$ cat config.mk
export PLATFORM = asap7
export DESIGN_NAME = window_engine
export DESIGN_NICKNAME = d
export VERILOG_FILES = /design/src/rtl/window_pkg.sv /design/src/rtl/window_coeff_ram.sv /design/src/rtl/window_engine.sv
export SDC_FILE = /design/constraint.sdc
export NUM_CORES = 2
export LEC_CHECK = 0
export BUFFER_PORTS_ARGS = -buffer_cell BUFx2_ASAP7_75t_R
export CAP_MARGIN = 20
export CORE_AREA = 1 1 102.6 52.1
export CORNER = TC
export CTS_CLUSTER_SIZE = 14
export DETAILED_ROUTE_END_ITERATION = 16
export DIE_AREA = 0 0 103.6 53.1
export SLEW_MARGIN = 25
export SYNTH_ARGS = -nofsm -noshare
export SYNTH_HDL_FRONTEND = slang
export SYNTH_SLANG_ARGS = --single-unit
$ cat constraint.sdc
# times in ps, capacitances in fF
create_clock -name clk -period 1670 [get_ports clk]
set_input_delay 334 -clock clk [delete_from_list [all_inputs] [get_ports clk]]
set_output_delay 334 -clock clk [all_outputs]
set_load 3 [all_outputs]
$ cat src/rtl/window_pkg.sv
// Shared types and helpers for the window multiplier: FSM state encoding,
// symmetric half-table addressing, Q1.x constants and saturation.
package window_pkg;

    typedef enum logic [0:0] {
        INIT = 1'b0,
        RUN  = 1'b1
    } state_t;

    // Fold a frame position onto the symmetric half table.
    function automatic int mirror_addr(input int pos, input int frame_size);
        if (pos < (frame_size / 2)) begin
            return pos;
        end else begin
            return frame_size - 1 - pos;
        end
    endfunction

    // Unity gain in Q1.(w-1).
    function automatic int unsigned coef_one(input int w);
        return 32'd1 << (w - 1);
    endfunction

    // Half an LSB of the Q1.(w-1) product, added before the right shift.
    function automatic int unsigned round_bias(input int w);
        return 32'd1 << (w - 2);
    endfunction

    // Clamp a signed value to the range of a signed width-bit number.
    function automatic logic signed [63:0] sat(input logic signed [63:0] value, input int width);
        logic signed [63:0] hi;
        logic signed [63:0] lo;
        hi = (64'sd1 <<< (width - 1)) - 64'sd1;
        lo = -(64'sd1 <<< (width - 1));
        if (value > hi) begin
            return hi;
        end else if (value < lo) begin
            return lo;
        end else begin
            return value;
        end
    endfunction

endpackage

$ cat src/rtl/window_coeff_ram.sv
// Half-frame coefficient store: one write port, one registered read port.
// A read of the address being written returns the previous contents.
module window_coeff_ram #(
    parameter int DEPTH = 128,
    parameter int WIDTH = 16
) (
    input  logic                       clk,
    input  logic                       we,
    input  logic [$clog2(DEPTH)-1:0]   waddr,
    input  logic [WIDTH-1:0]           wdata,
    input  logic                       re,
    input  logic [$clog2(DEPTH)-1:0]   raddr,
    output logic [WIDTH-1:0]           rdata
);

    logic [WIDTH-1:0] mem_r [DEPTH];

    // Write port.
    always_ff @(posedge clk) begin
        if (we) begin
            mem_r[waddr] <= wdata;
        end
    end

    // Registered read port; holds its value while re is low.
    always_ff @(posedge clk) begin
        if (re) begin
            rdata <= mem_r[raddr];
        end
    end

endmodule

$ cat src/rtl/window_engine.sv
// Streaming window multiplier: loadable symmetric coefficient table applied to
// channel-interleaved samples, with Q1.x rounding, saturation and frame tags.
// Two pipeline stages: S1 (table read + tags), S2 (multiply/round/saturate).
module window_engine
    import window_pkg::*;
#(
    parameter int FRAME_SIZE   = 256,
    parameter int SAMPLE_WIDTH = 16,
    parameter int COEFF_WIDTH  = 16,
    parameter int NUM_CHANNELS = 1
) (
    input  logic                                                  clk,
    input  logic                                                  rst,
    input  logic                                                  s_valid,
    output logic                                                  s_ready,
    input  logic [SAMPLE_WIDTH-1:0]                               s_data,
    input  logic                                                  frame_restart,
    input  logic                                                  bypass,
    input  logic                                                  coef_we,
    input  logic [$clog2(FRAME_SIZE/2)-1:0]                       coef_addr,
    input  logic [COEFF_WIDTH-1:0]                                coef_wdata,
    output logic                                                  m_valid,
    input  logic                                                  m_ready,
    output logic [SAMPLE_WIDTH-1:0]                               m_data,
    output logic [((NUM_CHANNELS > 1) ? $clog2(NUM_CHANNELS) : 1)-1:0] m_chan,
    output logic                                                  m_first,
    output logic                                                  m_last,
    output logic                                                  init_done
);

    localparam int HALF   = FRAME_SIZE / 2;
    localparam int AW     = $clog2(HALF);
    localparam int PW     = $clog2(FRAME_SIZE);
    localparam int CHW    = (NUM_CHANNELS > 1) ? $clog2(NUM_CHANNELS) : 1;
    localparam int PROD_W = SAMPLE_WIDTH + COEFF_WIDTH + 1;

    localparam logic [COEFF_WIDTH-1:0]   COEF_ONE = COEFF_WIDTH'(coef_one(COEFF_WIDTH));
    localparam logic signed [PROD_W-1:0] ROUND    = PROD_W'(round_bias(COEFF_WIDTH));

    state_t                    state_r;
    logic [AW-1:0]             init_addr_r;
    logic                      accept_en_r;
    logic [PW-1:0]             pos_r;
    logic [CHW-1:0]            chan_r;

    logic                      s1_valid_r;
    logic signed [SAMPLE_WIDTH-1:0] s1_data_r;
    logic [CHW-1:0]            s1_chan_r;
    logic                      s1_first_r;
    logic                      s1_last_r;
    logic                      s1_bypass_r;

    logic                      s2_adv_s;
    logic                      s1_adv_s;
    logic                      accept_s;
    logic [PW-1:0]             tag_pos_s;
    logic [CHW-1:0]            tag_chan_s;
    logic [PW-1:0]             next_pos_s;
    logic [CHW-1:0]            next_chan_s;
    logic [AW-1:0]             rd_addr_s;
    logic                      ram_we_s;
    logic [AW-1:0]             ram_waddr_s;
    logic [COEFF_WIDTH-1:0]    ram_wdata_s;
    logic [COEFF_WIDTH-1:0]    ram_rdata_s;
    logic [COEFF_WIDTH-1:0]    coef_s;
    logic signed [PROD_W-1:0]  prod_s;
    logic signed [PROD_W-1:0]  sum_s;
    logic signed [PROD_W-1:0]  rnd_s;

    // Handshake: each stage advances when it is empty or its output is taken.
    always_comb begin
        s2_adv_s = !m_valid || m_ready;
        s1_adv_s = !s1_valid_r || s2_adv_s;
        s_ready  = accept_en_r && s1_adv_s;
        accept_s = s_valid && s_ready;
    end

    // Tag for the sample being offered and the counter values that follow it.
    always_comb begin
        if (frame_restart) begin
            tag_pos_s  = '0;
            tag_chan_s = '0;
        end else begin
            tag_pos_s  = pos_r;
            tag_chan_s = chan_r;
        end
        if (tag_chan_s == CHW'(NUM_CHANNELS - 1)) begin
            next_chan_s = '0;
            next_pos_s  = tag_pos_s + PW'(1);
        end else begin
            next_chan_s = tag_chan_s + CHW'(1);
            next_pos_s  = tag_pos_s;
        end
        rd_addr_s = AW'(mirror_addr(int'(tag_pos_s), FRAME_SIZE));
    end

    // Table write port: INIT fills unity gain, RUN takes user writes.
    always_comb begin
        if (state_r == INIT) begin
            ram_we_s    = 1'b1;
            ram_waddr_s = init_addr_r;
            ram_wdata_s = COEF_ONE;
        end else begin
            ram_we_s    = coef_we;
            ram_waddr_s = coef_addr;
            ram_wdata_s = coef_wdata;
        end
    end

    window_coeff_ram #(
        .DEPTH (HALF),
        .WIDTH (COEFF_WIDTH)
    ) u_ram (
        .clk   (clk),
        .we    (ram_we_s),
        .waddr (ram_waddr_s),
        .wdata (ram_wdata_s),
        .re    (accept_s),
        .raddr (rd_addr_s),
        .rdata (ram_rdata_s)
    );

    // S2 arithmetic: signed sample times unsigned coefficient, round half up.
    always_comb begin
        if (s1_bypass_r) begin
            coef_s = COEF_ONE;
        end else begin
            coef_s = ram_rdata_s;
        end
        prod_s = PROD_W'(s1_data_r) * PROD_W'($signed({1'b0, coef_s}));
        sum_s  = prod_s + ROUND;
        rnd_s  = sum_s >>> (COEFF_WIDTH - 1);
    end

    // Control FSM: table initialisation, then run; input enable lags init_done.
    always_ff @(posedge clk) begin
        if (rst) begin
            state_r     <= INIT;
            init_addr_r <= '0;
            init_done   <= 1'b0;
            accept_en_r <= 1'b0;
        end else begin
            case (state_r)
                INIT: begin
                    init_addr_r <= init_addr_r + AW'(1);
                    if (init_addr_r == AW'(HALF - 1)) begin
                        state_r   <= RUN;
                        init_done <= 1'b1;
                    end
                end
                RUN: begin
                    accept_en_r <= 1'b1;
                end
                default: begin
                    state_r <= INIT;
                end
            endcase
        end
    end

    // Position/channel counters; frame_restart realigns them to the frame start.
    always_ff @(posedge clk) begin
        if (rst) begin
            pos_r  <= '0;
            chan_r <= '0;
        end else if (accept_s) begin
            pos_r  <= next_pos_s;
            chan_r <= next_chan_s;
        end else if (frame_restart) begin
            pos_r  <= '0;
            chan_r <= '0;
        end
    end

    // Stage 1: capture the accepted sample with its tags and bypass flag.
    always_ff @(posedge clk) begin
        if (rst) begin
            s1_valid_r  <= 1'b0;
            s1_data_r   <= '0;
            s1_chan_r   <= '0;
            s1_first_r  <= 1'b0;
            s1_last_r   <= 1'b0;
            s1_bypass_r <= 1'b0;
        end else if (s1_adv_s) begin
            s1_valid_r <= accept_s;
            if (accept_s) begin
                s1_data_r   <= $signed(s_data);
                s1_chan_r   <= tag_chan_s;
                s1_first_r  <= (tag_pos_s == '0) && (tag_chan_s == '0);
                s1_last_r   <= (tag_pos_s == PW'(FRAME_SIZE - 1)) &&
                               (tag_chan_s == CHW'(NUM_CHANNELS - 1));
                s1_bypass_r <= bypass;
            end
        end
    end

    // Stage 2: registered outputs, held while downstream stalls.
    always_ff @(posedge clk) begin
        if (rst) begin
            m_valid <= 1'b0;
            m_data  <= '0;
            m_chan  <= '0;
            m_first <= 1'b0;
            m_last  <= 1'b0;
        end else if (s2_adv_s) begin
            m_valid <= s1_valid_r;
            if (s1_valid_r) begin
                m_data  <= SAMPLE_WIDTH'(sat(64'(rnd_s), SAMPLE_WIDTH));
                m_chan  <= s1_chan_r;
                m_first <= s1_first_r;
                m_last  <= s1_last_r;
            end
        end
    end

endmodule

* Word level (Yosys, flattened, before mapping)
Memories as Yosys holds them, arrays and structs flattened. A register that Yosys moved wholly into a read port is not among the register bits.
Index checks and enable logic that the tools add are counted.
** Word-level totals
- Output and inout bits :: 22
- Bits in writable memories :: 2048
- Word-level logic and storage cells :: 60
- Flip-flop bits (word level) :: 60
- Input bits :: 46
- Memories :: 1
** Cells by class
- Multipliers :: 1
- Add/subtract/negate cells :: 5
- Reductions and logical operators :: 12
- $lt $le $gt $ge :: 3
- Bitwise operators :: 2
- Equality and inequality tests :: 2
- Mux-type cells :: 17
** Memories
- u_ram.mem_r :: depth 128, bits a word 16, read ports 1, clocked after Yosys merged registers in 1, wr ports 1, line window_coeff_ram.sv:16 : logic [WIDTH-1:0] mem_r [DEPTH];
** Operator list (number)
- 16-bit 2-to-1 mux :: 4
- 33-bit by 16-bit adder with 33-bit output (second input constant) :: 1
- 16-bit by 17-bit multiplier with 33-bit output :: 1
- 8-bit 2-to-1 mux :: 3
- 18-bit by 16-bit greater-than comparator with 1-bit output (second input constant) :: 1
- 18-bit by 16-bit < comparator with 1-bit output (second input constant) :: 1
- 7-bit 2-to-1 mux :: 2
- 8-bit by 1-bit adder with 8-bit output (second input constant) :: 1
- 8-bit == test (second input constant) :: 1
- 8-bit zero test :: 1
- 8-bit < comparator (second input constant) :: 1
- 1-bit 2-to-1 mux :: 8
- 7-bit by 1-bit adder with 7-bit output (second input constant) :: 1
- 7-bit == test (second input constant) :: 1
- 7-bit subtractor (first input constant) :: 1
- 2-bit AND reduction :: 3
- 1-bit logical AND :: 4
- 1-bit zero test :: 2
- 1-bit logical OR :: 2
- 1-bit NOT :: 2
- 1-bit adder (second input constant) :: 1

* Longest topological paths before layout
- Depth in word-level cells :: 6
- Depth in mapped cells :: 32
- Depth with buffers taken out :: 26

* Cells and area by module
Synthesis repeated with hierarchy kept, for this count alone.
** Second synthesis, totals
- Cells, all modules :: 12388
- Area, all modules :: 1542.374 um^2
** Modules (own cells, without submodules)
- window_coeff_ram :: cells an instance 10864, instances 1, area each 1373.480 um^2
- window_engine :: cells an instance 1524, instances 1, area each 168.895 um^2

* Worst setup path after synthesis
No wires, ideal clock.
- Kind :: reg2reg
- Start :: register s1_bypass_r
- End :: register m_data[5]
- Clock period less this slack :: 1025.1 ps
- Cell stages (with the launch flop) :: 31
- Data arrival time :: 1004.6 ps
- Setup slack :: 644.9 ps
- Setup time :: 20.5 ps
- Data required time :: 1649.5 ps
- Path through :: DFFHQNx1 BUFx6f BUFx3 BUFx2 BUFx2 BUFx2 BUFx2 AND3x1 FAx1 INVx1 FAx1 INVx1 FAx1 INVx1 FAx1 INVx1 FAx1 INVx1 FAx1 NOR2x1 MAJx2 MAJx2 MAJx2 OR2x2 OA21x2 AO21x1 AO221x2 AO21x1 BUFx6f BUFx12f AOI221x1
** Between the ends
- Longest elaborated chain between the ends :: 6
- Elaborated cells between the ends (all ways) :: 7
- Classes of those cells :: 1 x add/sub; 1 x mul; 2 x order compare; 3 x mux
** Ends and longest elaborated chain
- from (decl) :: line window_engine.sv:51 : logic s1_bypass_r;
- from (signal assigned) :: line window_engine.sv:192 : s1_bypass_r <= bypass;
- 16-bit 2-to-1 mux (*) :: line window_engine.sv:125 : if (s1_bypass_r) begin
- 16-bit by 17-bit multiplier with 33-bit output (*) :: line window_engine.sv:130 : prod_s = PROD_W'(s1_data_r) * PROD_W'($signed({1'b0, coef_s}));
- 33-bit by 16-bit adder with 33-bit output (*) :: line window_engine.sv:131 : sum_s = prod_s + ROUND;
- 18-bit by 16-bit < comparator with 1-bit output :: line window_pkg.sv:37 : end else if (value < lo) begin
- 16-bit 2-to-1 mux :: line window_pkg.sv:37
- 16-bit 2-to-1 mux (*) :: line window_pkg.sv:35 : if (value > hi) begin
- to (signal assigned) :: line window_engine.sv:208 : m_data <= SAMPLE_WIDTH'(sat(64'(rnd_s), SAMPLE_WIDTH));
- to (decl) :: line window_engine.sv:24 : output logic [SAMPLE_WIDTH-1:0] m_data,
Mark *: on every way between the ends. The rest lies on a longest branch, timed or not.
A chain may end at the register's enable or synchronous reset.

* Worst setup path after layout
- Start :: register s1_bypass_r
- End :: register m_data[1]
Same word-level chain as after synthesis.

==> impl_results.md <==
- Worst-path clk slew: 17 ps
- Overall via count from detail_route: 107000
- Design Area, Final: 1600 sq um
- Status: finished with violations
- Maximum count of clock buffers along a single path: 4
- Crit-path cells: BUFx3 > AND2x2 > NOR2x1 > FAx1 > INVx1 > FAx1 > INVx1 > FAx1 > INVx1 > FAx1 > INVx1 > FAx1 > INVx1 > FAx1 > XOR2x2 > AND2x2 > AND3x1 > AND3x1 > AO221x1 > AO21x2 > AO211x2 > AND2x2 > AO21x1 > AOI221x1
- Gate count of the mapped netlist: 12500
- Synthesized cell area: 1550 sq um
- Worst path slowest cell: DFFHQNx2
- Max VDD drop: 0.00152 V
- Final critical delay including setup and external delays: 1195 ps
- Antenna viol nets, final: 0
- Syn Area/Cell: 0.124 sq um
- Count of different cell masters after synthesis: 42
- Path category of the worst min-delay check: reg2reg
- Cell occurring most often along the worst timing path: FAx1
- Register share of total power: 47.4%
- Crit start category: flop
- End of the worst register-to-register path: m_data[1]$_SDFFE_PP0P_
- Worst slew margin relative to its limit: -2.90%
- Number of iterations in the first detailed-routing pass: 4
- Final period utilization: 71.5%
- Number of input and output port buffers inserted: 67
- CP arrival: 1315 ps
- Area grow syn2layout: 3.28%
- Setup total negative slack: 0 ps
- Fraction of layout instances using a drive strength above 1: 18.4%
- Total wire length after detailed routing: 39500 microns
- Fraction of the yosys area taken by sequential cells: 40.1%
- Horiz. Die Dim: 104 microns
- Sort of element at the end of the critical path: flop
- Placer's final routability congestion estimate: 0.563
- First-pass GRT wire length: 57300 microns
- Maximum number of pins on one net before global-route repair: 150
- Clock tree from TritonCTS: done
- Boundary Pins: 68
- Mean number of vias per cell: 8.49
- Dpl cell area: 1510 sq um
- Leakage power: 1720 nW
- Effective utilization at floorplan: 30.0%
- Worst-Margin Slew: 329 ps
- Die Height: 53.1 microns
- Power spent charging and discharging nets: 0.000662 W
- Combinational fraction of design power: 4.0%
- Req. time, crit path: 1791 ps
- Vias in the first global route: 93400
- Switching power as a share of total power: 19.5%
- Final cell utilization of the core: 31.0%
- Setup Skew: 14.2 ps
- Classification of the worst setup path: reg2reg
- Delay of the slowest critical-path stage: 122 ps
- Count of endpoints failing setup in the final report: 0
- WL per Instance: 3.15 microns
- Max-cap viol count: 0
- Internal power contribution: 0.00273 W
- Worst Hold Endpoint: init_done$_SDFFE_PP0P_
- Most frequently used flop master after synthesis: DFFHQNx1
- Relative contribution of the clock network to total power: 48.6%
- Synthesis Warnings: 1
- H-tree depth: 4
- Core region area: 5160 sq um
- Number of sinks on the clock net: 2124
- Worst reg2reg setup slack: 475 ps
- Die Area: 5500 sq um
- Largest driver fanout on the critical path: 61
- Violations in the final reports: max-slew violations
- Worst-skew pair later-pin latency: 137 ps
- Min Hold Slack: 55.9 ps
- Setup Buffers After CTS: 0
- Antenna diode count: 0
- Async set-reset flop share out of synthesis: 0%
- Net count after synthesis: 12700
- Peak Freq: 837 MHz
- Number of cells upsized or downsized after cts: 0
- Max-slew violation count: 34
- Number of failing hold endpoints at the final stage: 0
- DRC marker count from the first detailed-route iteration: 2339
- Post-detailed-placement half-perimeter wirelength: 23300 microns
- DRC: 0
- Post-synthesis register bit count: 2124
- Power density relative to cell area: 2130 nW/um^2
- Cell at the root of the clock tree: BUFx24
- Critical path origin: s1_bypass_r$_SDFFE_PP0P_
- Number of nets in the layout: 12000
- RSZ-0062 raised after global routing: no
- Worst Hold Depth: 1
- GRT Total Usage: 8.29%
- Logic depth of the worst register-to-register path: 24
- Cts bufs inserted: 177
- Worst R2R Start: s1_bypass_r$_SDFFE_PP0P_
- Filler instances: 22300
- Remaining global-route overflow: 0
- Count of standard-cell rows: 188
- Number of hold-repair buffers added at the cts stage: 0
- Startpoint of the lowest-slack hold path: init_done$_SDFFE_PP0P_
[area by class of cell]
cell class | instances | area [sq um] | share of cell area [%]
Inverter | 351 | 15.4 | 0.964
Tap cell | 756 | 22.0 | 1.38
Multi-Input combinational cell | 8821 | 824 | 51.6
Clock inverter | 5 | 1.36 | 0.0850
Clock buffer | 187 | 79.2 | 4.97
Timing Repair Buffer | 311 | 34.7 | 2.17
Sequential cell | 2124 | 619 | 38.8
[synthesized netlist by cell type (7+ instances only)]
| master | n | share of area, % |
|---|---|---|
| AND2x2 | 1015 | 5.7 |
| AND3x1 | 326 | 1.8 |
| DFFHQNx1 | 2124 | 40 |
| OA211x2 | 215 | 1.6 |
| AND4x1 | 7 | 0.046 |
| FAx1 | 177 | 2.3 |
| AO21x1 | 3846 | 22 |
| XNOR2x2 | 86 | 0.89 |
| OAI21x1 | 13 | 0.098 |
| BUFx2 | 1176 | 5.5 |
| XOR2x2 | 56 | 0.58 |
| NOR2x1 | 2177 | 12 |
| NAND2x1 | 93 | 0.53 |
| INVx1 | 350 | 0.99 |
| MAJx2 | 39 | 0.33 |
| OA21x2 | 180 | 1.2 |
| AOI221x1 | 15 | 0.20 |
| OR4x1 | 20 | 0.13 |
| OR2x2 | 54 | 0.31 |
| AOI21x1 | 148 | 1.1 |
| OR3x1 | 308 | 1.7 |
[cells in the final DEF, fill, tap and decap left out, drive strengths merged]
cell,netlist,final
AO21,3848,3848
NOR2,2177,2177
DFFHQN,2124,2124
AND2,1015,1015
BUF,1184,498
INV,351,353
AND3,326,326
OR3,308,308
OA211,215,215
OA21,180,180
FA,177,177
AOI21,148,148
NAND2,93,93
XNOR2,86,86
XOR2,56,56
OR2,54,54
MAJ,39,39
OR4,20,20
AOI221,15,15
OAI21,13,13
AND4,7,7
AOI211,6,6
AO31,6,6
NAND3,5,5
AO221,5,5
NOR3,3,3
OR5,3,3
AO211,3,3
CKINVDC,0,3
AO22,2,2
AOI22,2,2
AO32,2,2
OAI22,2,2
OA22,2,2
AND5,1,1
OA33,1,1
OA31,1,1
[cells by family (layout without fill, tap and decap cells)]
family	count (synthesis)	after routing	synth area share, %
compound gates	4451	4451	26.4
xor+xnor	142	142	1.47
fa+ha+maj	216	216	2.67
buf+inv	1535	854	6.61
flops	2124	2124	40.1
simple gates	4012	4012	22.8
[sequential cells by signal, summed over array words and instances, names as in the netlist, 7 cells and up]
signal and count:
u_ram.mem_r 2048, s1_data_r 16, init_addr_r 7, u_ram.rdata 16, m_data 16, pos_r 8
[layer usage]
| layer | wire [microns] | up-vias | part of all wire [%] | track usage, % |
|---|---|---|---|---|
| M7 | 0 | - | 0 | 0 |
| M6 | 0 | 0 | 0 | 0 |
| M5 | 600 | 0 | 1.5 | 0.888 |
| M4 | 3610 | 446 | 9.1 | 1.75 |
| M3 | 19000 | 5753 | 48 | 16.9 |
| M2 | 16300 | 60700 | 41 | 20.6 |
| M1 | - | 39700 | - | - |
[worst max path at each step]
stage | end | slack [ps]
finish | m_data[1]$_SDFFE_PP0P_ | 475
global route | m_data[3]$_SDFFE_PP0P_ | 422
CTS | m_data[1]$_SDFFE_PP0P_ | 481
detailed placement | m_data[1]$_SDFFE_PP0P_ | 489
global placement | m_data[0]$_SDFFE_PP0P_ | 487
floorplan | m_data[5]$_SDFFE_PP0P_ | 645
[power groups by stage]
stage / clock network (W) / registers [W] / logic (W)
2_1_floorplan: 0 / 0.00165 / 0.000116
3_3_place_gp: 0 / 0.00165 / 0.000133
3_5_place_dp: 0 / 0.00165 / 0.000134
4_1_cts: 0.00166 / 0.00161 / 0.000135
5_1_grt: 0.00171 / 0.00161 / 0.000141
6_report: 0.00165 / 0.00161 / 0.000135
[per-stage QoR]
stage / std cells / worst slack, ps / power [W]
floorplan: 12500 / 645 / 0.00176
global placement: 12300 / 487 / 0.00178
detailed placement: 12300 / 489 / 0.00178
CTS: 12500 / 481 / 0.00341
global route: 12600 / 422 / 0.00346
finish: 12600 / 475 / 0.00340
[critical path: cells and delay by family, from the launching register on]
family,cells,cell delay (ps)
AOI/OAI and AO/OA,5,211
xor gates and xnor gates,1,62
adders and majority gates,6,353
buffers and inverters,6,195
DFF,1,122
and+or+nand+nor,6,214
Note: power is estimated with default switching activity, not from simulation.
